==> src/rtl/star_scanner.sv <==
// Raster scanner that reports star pixels (ram_q > THRESHOLD) one at a time to the extent stage.
// Optional feature: define STAR_SCANNER_SKIP_EN to add i_skip_x, which resumes the scan past a reported run.
//
// Handshake: o_star_found pulses for one cycle when a star is captured. The scanner then
// holds o_x_out/o_y_out/o_ram_addr until i_star_done is sampled high in HOLD. i_start is
// honoured only in IDLE or DONE. In HOLD, i_star_done takes priority over i_start.
module star_scanner #(
  parameter int X_RES     = 60,
  parameter int Y_RES     = 60,
  parameter int THRESHOLD = 0
) (
  input  logic        i_clk,
  input  logic        i_reset,
  input  logic        i_start,
  input  logic        i_star_done,
`ifdef STAR_SCANNER_SKIP_EN
  input  logic [5:0]  i_skip_x,
`endif
  input  logic [2:0]  i_ram_q,
  output logic [11:0] o_ram_addr,
  output logic        o_star_found,
  output logic [5:0]  o_x_out,
  output logic [5:0]  o_y_out,
  output logic        o_busy,
  output logic        o_frame_done,
  output logic [2:0]  o_dbg_state
);

  localparam logic [2:0] S_IDLE  = 3'd0;
  localparam logic [2:0] S_SCAN  = 3'd1;
  localparam logic [2:0] S_CHECK = 3'd2;
  localparam logic [2:0] S_FOUND = 3'd3;
  localparam logic [2:0] S_HOLD  = 3'd4;
  localparam logic [2:0] S_DONE  = 3'd5;

  localparam logic [5:0]  X_LAST   = 6'(X_RES - 1);
  localparam logic [5:0]  Y_LAST   = 6'(Y_RES - 1);
  localparam logic [11:0] ROW_STEP = 12'(X_RES);
  localparam logic [2:0]  THR      = 3'(THRESHOLD);

  logic [2:0]  r_state;
  logic [5:0]  r_x;
  logic [5:0]  r_y;
  logic [11:0] r_row_base;
  logic [5:0]  r_x_out;
  logic [5:0]  r_y_out;

  logic [2:0]  w_state_nxt;
  logic [5:0]  w_x_nxt;
  logic [5:0]  w_y_nxt;
  logic [11:0] w_row_base_nxt;
  logic        w_capture;

  logic        w_hit;
  logic        w_x_end;
  logic        w_last;
  logic [5:0]  w_adv_x;
  logic [5:0]  w_adv_y;
  logic [11:0] w_adv_base;

  assign w_hit   = (i_ram_q > THR);
  assign w_x_end = (r_x == X_LAST);
  assign w_last  = w_x_end && (r_y == Y_LAST);

  // The row base tracks y*X_RES incrementally, so the address needs only one adder.
  assign w_adv_x    = w_x_end ? 6'd0 : (r_x + 6'd1);
  assign w_adv_y    = w_x_end ? (r_y + 6'd1) : r_y;
  assign w_adv_base = w_x_end ? (r_row_base + ROW_STEP) : r_row_base;

  always_comb begin
    w_state_nxt    = r_state;
    w_x_nxt        = r_x;
    w_y_nxt        = r_y;
    w_row_base_nxt = r_row_base;
    w_capture      = 1'b0;
    case (r_state)
      S_IDLE, S_DONE: begin
        if (i_start) begin
          w_state_nxt    = S_SCAN;
          w_x_nxt        = 6'd0;
          w_y_nxt        = 6'd0;
          w_row_base_nxt = 12'd0;
        end
      end
      S_SCAN: begin
        w_state_nxt = S_CHECK;
      end
      S_CHECK: begin
        if (w_hit) begin
          w_state_nxt = S_FOUND;
          w_capture   = 1'b1;
        end else if (w_last) begin
          w_state_nxt = S_DONE;
        end else begin
          w_state_nxt    = S_SCAN;
          w_x_nxt        = w_adv_x;
          w_y_nxt        = w_adv_y;
          w_row_base_nxt = w_adv_base;
        end
      end
      S_FOUND: begin
        w_state_nxt = S_HOLD;
      end
      S_HOLD: begin
        if (i_star_done) begin
`ifdef STAR_SCANNER_SKIP_EN
          // In HOLD the scan counters still sit on the reported pixel (x_out, y_out).
          if (i_skip_x < r_x_out) begin
            if (w_last) begin
              w_state_nxt = S_DONE;
            end else begin
              w_state_nxt    = S_SCAN;
              w_x_nxt        = w_adv_x;
              w_y_nxt        = w_adv_y;
              w_row_base_nxt = w_adv_base;
            end
          end else if (i_skip_x >= X_LAST) begin
            if (r_y_out == Y_LAST) begin
              w_state_nxt = S_DONE;
            end else begin
              w_state_nxt    = S_SCAN;
              w_x_nxt        = 6'd0;
              w_y_nxt        = r_y_out + 6'd1;
              w_row_base_nxt = r_row_base + ROW_STEP;
            end
          end else begin
            w_state_nxt = S_SCAN;
            w_x_nxt     = i_skip_x + 6'd1;
          end
`else
          if (w_last) begin
            w_state_nxt = S_DONE;
          end else begin
            w_state_nxt    = S_SCAN;
            w_x_nxt        = w_adv_x;
            w_y_nxt        = w_adv_y;
            w_row_base_nxt = w_adv_base;
          end
`endif
        end
      end
      default: begin
        w_state_nxt = S_IDLE;
      end
    endcase
  end

  always_ff @(posedge i_clk) begin
    if (i_reset) begin
      r_state    <= S_IDLE;
      r_x        <= 6'd0;
      r_y        <= 6'd0;
      r_row_base <= 12'd0;
      r_x_out    <= 6'd0;
      r_y_out    <= 6'd0;
    end else begin
      r_state    <= w_state_nxt;
      r_x        <= w_x_nxt;
      r_y        <= w_y_nxt;
      r_row_base <= w_row_base_nxt;
      if (w_capture) begin
        r_x_out <= r_x;
        r_y_out <= r_y;
      end
    end
  end

  assign o_ram_addr   = r_row_base + {6'd0, r_x};
  assign o_star_found = (r_state == S_FOUND);
  assign o_x_out      = r_x_out;
  assign o_y_out      = r_y_out;
  assign o_busy       = (r_state == S_SCAN) || (r_state == S_CHECK) ||
                        (r_state == S_FOUND) || (r_state == S_HOLD);
  assign o_frame_done = (r_state == S_DONE);
  assign o_dbg_state  = r_state;

endmodule
==> config.mk <==
export PLATFORM = asap7
export DESIGN_NAME = star_scanner
export DESIGN_NICKNAME = d
export VERILOG_FILES = /design/src/rtl/star_scanner.sv
export SDC_FILE = /design/constraint.sdc
export NUM_CORES = 1
export LEC_CHECK = 0
export BUFFER_PORTS_ARGS = -buffer_cell BUFx2_ASAP7_75t_R
export CAP_MARGIN = 20
export CORE_UTILIZATION = 45
export CORNER = TC
export DETAILED_ROUTE_END_ITERATION = 7
export HOLD_SLACK_MARGIN = 3.0
export MAX_ROUTING_LAYER = M5
export PLACE_DENSITY_LB_ADDON = 0.15
export SYNTH_ARGS = -nofsm -noshare
export SYNTH_HDL_FRONTEND = slang
export SYNTH_SLANG_ARGS = --single-unit
==> constraint.sdc <==
# times in ps, capacitances in fF
create_clock -name i_clk -period 565 [get_ports i_clk]
set_input_delay 56.5 -clock i_clk [delete_from_list [all_inputs] [get_ports i_clk]]
set_output_delay 56.5 -clock i_clk [all_outputs]
set_load 5 [all_outputs]
; ---- After elaboration in Yosys (flattened, before gate mapping)
; Index checks and enable logic that the tools add are counted.
[totals]
ff_bits = 39
input_bits = 7
out_inout_bits = 30
[classes]
addsub = 4
magnitude_cmp = 1
n_eq_ne = 10
muxes = 24
n_reduce_logical = 9
[ops]
columns = cell, n
row1 = 2-to-1 mux 12 bit, 5
row2 = 2-to-1 mux 6 bit, 9
row3 = case mux 12 bit (3 select lines), 1
row4 = case mux 6 bit (3 select lines), 2
row5 = case mux 3 bit (5 select lines), 1
row6 = adder 12 x 6 -> 12 bit, 1
row7 = adder 12 x 6 -> 12 bit (second input constant), 1
row8 = adder 6 x 1 -> 6 bit (second input constant), 2
row9 = equality test 6 bit (second input constant), 2
row10 = 2-to-1 mux 3 bit, 4
row11 = equality test 3 x 2 -> 1 bit (second input constant), 2
row12 = equality test 3 bit (second input constant), 2
row13 = != test 2 bit (second input constant), 3
row14 = AND reduction 4 bit, 1
row15 = equality test 3 x 1 -> 1 bit (second input constant), 1
row16 = > comparator 3 x 1 -> 1 bit (second input constant), 1
row17 = logical NOT 3 bit, 1
row18 = logical OR 1 bit, 3
row19 = nonzero test 3 bit, 1
row20 = 2-to-1 mux 1 bit, 2
row21 = AND reduction 2 bit, 1
row22 = OR reduction 2 bit, 1
row23 = logical AND 1 bit, 1

; ---- Longest topological paths before layout
; Gate-level depths: netlist (run 1).
[logic_depth]
depth_word = 5
depth_mapped = 9

; ---- Worst setup path before layout (run 1)
; OpenSTA, ideal clock, no wires.
[synth_path]
path_type = register -> output
start = reg r_row_base[2]
end = out o_ram_addr[11]
arrival_time_ps = 279.5
required_time_ps = 508.5
setup_slack_ps = 229.0
stages_incl_launch_ff = 8
path_buffers = 1
path_cell_list = DFFHQNx1 -> BUFx2 -> OR2x2 -> MAJx2 -> MAJx2 -> MAJx2 -> OR4x1 -> XNOR2x2
[synth_via]
elab_chain_len = 1
[synth_rtl]
columns = element, line
row1 = start: declaration, 44  ; logic [11:0] r_row_base;
row2 = start signal: assignment, 160  ; r_row_base <= w_row_base_nxt;
row3 = adder 12 x 6 -> 12 bit, 168  ; assign o_ram_addr = r_row_base + {6'd0, r_x};
row4 = end: declaration, 20  ; output logic [11:0] o_ram_addr,
; Every way passes these cells.

; ---- Worst setup path after layout (run 1)
; Ends and elaborated chain as after synthesis.

==> results.yml, run 1 <==
status:
  outcome: "complete, no violations"
sta:
  final-setup-viol-count: 0
  final_max_slew_viol_count: 0
  fmax_ghz: 2.33
  whs_ps: 49.7
  slew_headroom_pct: 61.5
  fin_setup_tns_ps: 0
  worst_slew_pin_slew_ps: 123
  finalHoldViolCount: 0
  period_needed_ps: 430
  rsz0062_at_grt: "no"
  fin_worst_skew_ps: 5.77
  min_period_over_period_pct: 76.1
  setup_ws_ps: 135
global_routing:
  grt_pass1_wl_um: 949
  grt_max_degree: 23
  overflow: 0
  first_global_vias: 2071
  gr-usage-all-layers_pct: 8.54
floorplanning:
  io_pins: 37
  coreArea_um2: 71.0
  die_area_um2: 110
  die_x_um: 10.5
  start_util_pct: 45.9
  row_count: 31
  chipHeight_um: 10.5
logic_synthesis:
  yosysWarnings: 1
  synth-main-ff-cell: "DFFHQNx1"
  synth.distinct_cells: 33
  synth_seq_area_share_pct: 33.1
  synthArstFlopShare_pct: 0
  synthCells: 262
  synth-seq-cells: 37
  syn-num-nets: 269
  syn_area_per_cell_um2: 0.124
  synth_area_um2: 32.6
worst_setup_path:
  r2r_setup_slack_ps: 196
  cp_max_fo: 7
  critPathRequiredTime_ps: 508
  endpoint_kind: "primary output"
  start_kind: "register"
  reg2reg_depth: 6
  critical_path.endpoint: "o_ram_addr[11]"
  worstReg2RegEnd: "r_x[2]"
  crit_path_start: "r_row_base[2]"
  worstPathArrival_ps: 373
  criticalPathCategory: "register to primary output"
  r2r-start: "o_dbg_state[1]"
clocking:
  cts.repair.resized: 0
  root_buffer: "BUFx2"
  clkTransAtPathRegs_ps: 37
  insertion_delay_ps: 54
  post_cts.repair.setup_buffers: 0
  cts_tree: "done"
  clock_path_buffers: 2
  cts_made_buffers: 5
  clock_sinks: 37
  cts_hold_buf: 0
  htree_levels: 2
drt:
  drt_wl_total_um: 565
  via_per_inst: 6.27
  detail_route.wl_per_cell_um: 1.61
  postRouteAntennaNets: 0
  drc_errors: 0
  drtIter0Drc: 44
  dr_total_vias: 2196
  drt_pre_antenna_iters: 3
pwr:
  cellLeakagePower_uw: 0.0338
  vdd_ir_drop_max_v: 0.00205
  pwr_density_cell_nw_per_um2: 7550
final_layout:
  final-instance-count-excl-fill: 350
  finish.utilization_pct: 51.3
  syn_to_final_growth_pct: 11.9
  fin_nets: 294
  layout-drive-gt1-share_pct: 37.2
  n_antenna_cell: 0
place:
  io_buffers: 36
  place_inst: 342
  post-place-ws_ps: 196
  place.gp.congestion: 0.546
  dp_hpwl_um: 418
hold_path:
  holdPathStages: 2
  hold_path_class: "primary input to register"
flow_run:
  drv_cap: 0
## Yosys cell counts (7+ instances only)
library cell	n	area (µm²)
OR4x1	9	0.919
OAI21x1	10	1.17
BUFx2	14	1.02
DFFHQNx1	37	10.8
AO21x1	13	1.14
OR3x1	20	1.75
XNOR2x2	8	1.28
OA211x2	17	1.98
AOI21x1	13	1.52
OA21x2	8	0.816
AND3x1	7	0.612
NAND2x1	30	2.62
INVx1	32	1.40
## flip-flops by register name, indices dropped and copies added (netlist names)
| register | flops |
|---|---|
| o_y_out | 6 |
| o_x_out | 6 |
| r_row_base | 10 |
| r_y | 6 |
| r_x | 6 |
| o_dbg_state | 3 |
## worst min path at each step
stage	start	end	slack (ps)
finish	i_reset	r_x[1]	50
detailed placement	r_row_base[11]	r_row_base[11]	67
CTS	i_reset	r_y[4]	49
global placement	r_row_base[11]	r_row_base[11]	66
floorplan	r_y[5]	r_y[5]	63
global route	i_reset	r_x[1]	50
## cell families after synthesis
kind of cell               count (synthesis)  synth area share (%)
buffers and inverters                     52                  9.05
and+or+nand+nor                           87                  24.9
AOI/OAI and AO/OA                         69                  24.8
adders and majority gates                  3                  1.21
xor gates and xnor gates                  14                  6.90
DFF                                       37                  33.1
## final cells by class
cell class / instances / area [µm²]
multi-input combinational: 173 / 18.8
sequential: 37 / 10.8
timing repair buffer: 37 / 2.71
clock buffer: 8 / 0.846
fill: 396 / 34.5
tap: 62 / 1.81
inverter: 33 / 1.46
## metal layers
layer | wire (µm) | global-route usage (%) | part of all wire (%)
M4 | 29 | 2.35 | 5.1
M5 | 16 | 2.03 | 2.8
M2 | 250 | 15.1 | 44
M3 | 268 | 12.5 | 47
M6 | 0 | - | 0
M7 | 0 | - | 0
## where the power goes
| part | switching, µW | total (µW) | leakage (µW) | internal, µW |
|---|---|---|---|---|
| clock | 26.2 | 51.7 | 0.00102 | 25.5 |
| sequential | 10.0 | 102 | 0.00815 | 91.5 |
| combinational | 74.4 | 122 | 0.0246 | 47.4 |
| total | 111 | 275 | 0.0338 | 164 |
## cells in the final DEF, fill, tap and decap left out, types with 2 or more instances in the layout
master / n
AND2x2: 6
AND3x1: 7
AO21x1: 13
AOI21x1: 13
AOI221x1: 3
BUFx10: 2
BUFx2: 42
DFFHQNx1: 37
INVx1: 32
MAJx2: 3
NAND2x1: 30
NOR2x1: 2
NOR3x1: 2
OA211x2: 17
OA21x2: 8
OA22x2: 2
OAI21x1: 10
OR2x2: 4
OR3x1: 20
OR4x1: 9
OR4x2: 2
XNOR2x2: 8
XOR2x2: 6
## worst max-delay path: stages, from the launching register on
cell,delay [ps]
DFFHQNx1,80
OR2x2,38
MAJx2,32
MAJx2,32
MAJx2,38
OR4x1,41
XNOR2x2,29
BUFx2,26
## metrics by stage
step                      cell area [µm²]  total power [µW]
after floorplan                      32.6               214
after global placement               35.6               227
after detailed placement             35.6               228
after CTS                            36.4               276
after global routing                 36.4               286
final                                36.4               275
Note: power is estimated with default switching activity, not from simulation.
==> run 2: changes to the inputs <==
- clock period: 565 -> 380 ps (I/O delays scaled with it)
==> results.yml, run 2 (synthesized netlist as in run 1, its figures left out) <==
final_layout:
  n_antenna_cell: 0
  mostFrequentLayoutCell: "BUFx2"
  final_cell_mix: "BUFx2 (40), DFFHQNx1 (36), INVx1 (32), NAND2x1 (30), OR3x1 (20)"
  fin_nets: 310
  syn_to_final_growth_pct: 16.3
  largest_reg_flops: 10
  layout-drive-gt1-share_pct: 40.8
  regMostFlops: "r_row_base"
pwr:
  cellLeakagePower_uw: 0.0370
  pwr_density_cell_nw_per_um2: 10900
  vdd_ir_drop_max_v: 0.00271
status:
  outcome: "complete, no violations"
clocking:
  cts_hold_buf: 0
  htree_levels: 2
  clkTransAtPathRegs_ps: 32
  clock_path_buffers: 2
  root_buffer: "BUFx2"
  clock_sinks: 37
  cts_tree: "done"
  cts_made_buffers: 5
  insertion_delay_ps: 54
drt:
  drtIter0Drc: 22
  dr_total_vias: 2347
  drt_wl_total_um: 575
  detail_route.wl_per_cell_um: 1.57
  postRouteAntennaNets: 0
  via_per_inst: 6.41
  drc_errors: 0
  drt_pre_antenna_iters: 4
worst_setup_path:
  worstPathArrival_ps: 331
  critPathTopFamily: "adder cells"
  endpoint_kind: "primary output"
  cp_num_buf_inv: 1
  max_stage_delay_ps: 58
  criticalPathCategory: "register to primary output"
  critPathRequiredTime_ps: 342
  cp_cell_sequence: "OR2x2 > MAJx2 > MAJx2 > MAJx2 > OR3x1 > XNOR2x2 > BUFx2"
  start_kind: "register"
  cp_max_fo: 6
  cpMaxStageDelayCell: "DFFHQNx1"
  crit_path_frequent_cell: "MAJx2"
global_routing:
  gr-usage-all-layers_pct: 8.59
  overflow: 0
  first_global_vias: 2146
  grt_max_degree: 24
  grt_pass1_wl_um: 959
floorplanning:
  row_count: 31
  coreArea_um2: 71.0
  chipHeight_um: 10.5
  die_area_um2: 110
  die_x_um: 10.5
  io_pins: 37
  start_util_pct: 45.9
sta:
  rsz0062_at_grt: "no"
  period_needed_ps: 369
  setup_ws_ps: 11.3
  finalHoldViolCount: 0
  min_period_over_period_pct: 97.0
  fin_setup_tns_ps: 0
  fmax_ghz: 2.71
  slew_headroom_pct: 74.6
  fin_worst_skew_ps: 5.66
  final-setup-viol-count: 0
  final_max_slew_viol_count: 0
  worst_slew_pin_slew_ps: 81.3
place:
  post-place-ws_ps: 50.8
  io_buffers: 36
  place.gp.congestion: 0.551
  dp_hpwl_um: 430
hold_path:
  hold_path_class: "primary input to register"
flow_run:
  drv_cap: 0
## run 2: final timing paths
check,from,end,slack (ps),cells past startpoint
min,i_reset,r_row_base[3],32,3
max reg2reg,o_dbg_state[0],r_x[2],41,6
max,r_x[2],o_ram_addr[8],11,7
min reg2reg,r_row_base[4],r_row_base[4],65,1
## run 2: worst min-delay path, cell delays in order
cell and delay (ps):
BUFx2 16, OR5x1 33, OAI22x1 13
## run 2: power breakdown
part	leakage [µW]	switching [µW]	internal (µW)
Combinational	0.0279	119	75.9
Clock	0.000921	38.9	33.9
Sequential	0.00821	8.61	136
Total	0.0370	167	246
## run 2: per-stage QoR
| step | cells | hold slack, ps | utilization [%] | instance area [µm²] | total power [µW] |
|---|---|---|---|---|---|
| after CTS | 362 | 30.8 | 52.8 | 37.5 | 416 |
| after detailed placement | 352 | 66.3 | 51.4 | 36.5 | 346 |
| after global routing | 366 | 30.1 | 53.4 | 37.9 | 429 |
| after global placement | 352 | 66.6 | 51.4 | 36.5 | 346 |
| final | 366 | 32.0 | 53.4 | 37.9 | 413 |
| after floorplan | 262 | 54.3 | - | 32.6 | 319 |
## run 2: final cells by class
class	count	area, µm²
clock buffer	8	0.802
tap	62	1.81
inverter	33	1.46
fill	418	33.1
timing repair buffer	53	4.18
multi-input combinational	173	18.8
sequential	37	10.8
## run 2: timing repair
item,CTS,global route
setup endpoints to repair,3,3
pin swaps,1,4
setup buffers,2,4
resized for setup,1,3
## run 2: routing by layer
metal | part of all wire, % | GRT usage (%) | routed length [µm] | up-vias
M4 | 6.6 | 2.42 | 38 | 23
M1 | - | - | - | 974
M2 | 44 | 15.7 | 251 | 1254
M7 | 0 | - | 0 | -
M6 | 0 | - | 0 | 0
M3 | 47 | 12.5 | 271 | 96
M5 | 2.3 | 1.53 | 13 | 0
==> run 3: changes to the inputs <==
- CORE_UTILIZATION: 45 -> 35
==> results.yml, run 3 (synthesized netlist as in run 1, its figures left out) <==
drt:
  via_per_inst: 6.21
  postRouteAntennaNets: 0
  m2_length_um: 260
  drt_wl_total_um: 609
  drtIter0Drc: 34
  drc_errors: 0
  wl_m4_um: 32
  wl_m3_um: 290
  dr.max_layer_used: "M5"
  dr_total_vias: 2310
  detail_route.wl_per_cell_um: 1.64
  drt_pre_antenna_iters: 2
place:
  io_buffers: 36
  place.gp.congestion: 0.552
  dp_hpwl_um: 452
global_routing:
  grt_max_degree: 24
  overflow: 0
  first_global_vias: 2186
  grt_pass1_wl_um: 991
  gr-usage-all-layers_pct: 7.36
worst_setup_path:
  critPathRequiredTime_ps: 342
  max_stage_delay_ps: 58
  cpMaxStageDelayCell: "DFFHQNx1"
  cp_max_fo: 4
  worstPathArrival_ps: 327
  crit_path_frequent_cell: "MAJx2"
  criticalPathCategory: "register to primary output"
  endpoint_kind: "primary output"
  cp_cell_sequence: "OR2x2 > MAJx2 > MAJx2 > MAJx2 > OR4x1 > XNOR2x2 > BUFx4f"
  start_kind: "register"
floorplanning:
  die_area_um2: 136
  io_pins: 37
  die_x_um: 11.6
  row_count: 35
  chipHeight_um: 11.6
  start_util_pct: 35.8
  coreArea_um2: 90.8
clocking:
  root_buffer: "BUFx2"
  clock_sinks: 37
  clkTransAtPathRegs_ps: 34
  cts_made_buffers: 5
  htree_levels: 2
  cts_tree: "done"
  insertion_delay_ps: 54
  clock_path_buffers: 2
  cts_hold_buf: 0
sta:
  fin_setup_tns_ps: 0
  min_period_over_period_pct: 96.0
  finalHoldViolCount: 0
  fin_worst_skew_ps: 4.83
  final-setup-viol-count: 0
  worst_slew_pin_slew_ps: 81.2
  rsz0062_at_grt: "no"
  period_needed_ps: 365
  slew_headroom_pct: 74.6
  final_max_slew_viol_count: 0
  fmax_ghz: 2.74
flow_run:
  drv_cap: 0
final_layout:
  largest_reg_flops: 10
  finish.utilization_pct: 41.7
  fin_nets: 308
  syn_to_final_growth_pct: 16.5
  mostFrequentLayoutCell: "BUFx2"
  regMostFlops: "r_row_base"
  n_antenna_cell: 0
  final_cell_mix: "BUFx2 (40), DFFHQNx1 (35), INVx1 (32), NAND2x1 (30), OR3x1 (20)"
  layout-drive-gt1-share_pct: 40.7
hold_path:
  hold_path_class: "primary input to register"
status:
  outcome: "complete, no violations"
pwr:
  pwr_density_cell_nw_per_um2: 11000
  report.power.total_uw: 416
  vdd_ir_drop_max_v: 0.00231
  cellLeakagePower_uw: 0.0365
==> run 3: cell count changes in the layout (fill, tap and decap cells not counted), sizes merged <==
| cell | delta |
|---|---|
| BUF | -2 |
==> run 3: area by class of cell <==
cell class	instances	area, µm²
Inverter	33	1.46
Multi-Input combinational cell	173	18.8
Sequential cell	37	10.8
Timing Repair Buffer	51	3.98
Clock buffer	8	0.802
Fill cell	496	52.9
Tap cell	70	2.04
==> run 3: per-stage QoR <==
| stage | std cells | hold slack [ps] | instance area (µm²) | setup slack, ps |
|---|---|---|---|---|
| after floorplan | 262 | 54.3 | 32.6 | 59.3 |
| after global placement | 360 | 66.5 | 36.7 | 47.9 |
| after detailed placement | 360 | 66.6 | 36.7 | 46.5 |
| after CTS | 371 | 27.0 | 37.8 | 5.92 |
| after global routing | 372 | 27.9 | 37.9 | 1.05 |
| final | 372 | 28.6 | 37.9 | 15.0 |
==> run 3: metal layers <==
layer | track usage, % | up-vias
M3 | 10.9 | 90
M4 | 1.77 | 22
M2 | 12.7 | 1228
M7 | - | -
M5 | 2.23 | 0
M6 | - | 0
M1 | - | 970
==> run 3: power breakdown <==
group / switching (µW) / total (µW) / internal, µW
combinational: 120 / 198 / 78.0
clock: 39.2 / 73.1 / 33.9
sequential: 8.42 / 144 / 136
total: 168 / 416 / 248
==> run 3: timing repair <==
action,in CTS,in global routing
setup endpoints to repair,3,1
pin swaps,1,3
gates cloned,0,0
setup buffers,3,1
resized for setup,2,2
==> run 3: worst max-delay path, delay by kind of cell (launching register included) <==
family,cells,cell delay [ps]
adder cells (fa/ha/maj),3,95
AND/OR/NAND/NOR,2,68
flip-flops,1,58
buffers and inverters,1,21
XOR/XNOR,1,31
==> run 3: path summary, 6_finish.rpt <==
kind,start,end,slack (ps),depth (start not counted)
max,r_row_base[2],o_ram_addr[11],15,7
min reg2reg,r_y[5],r_y[5],65,1
min,i_reset,r_row_base[3],29,3
max reg2reg,r_x[1],r_row_base[11],42,6
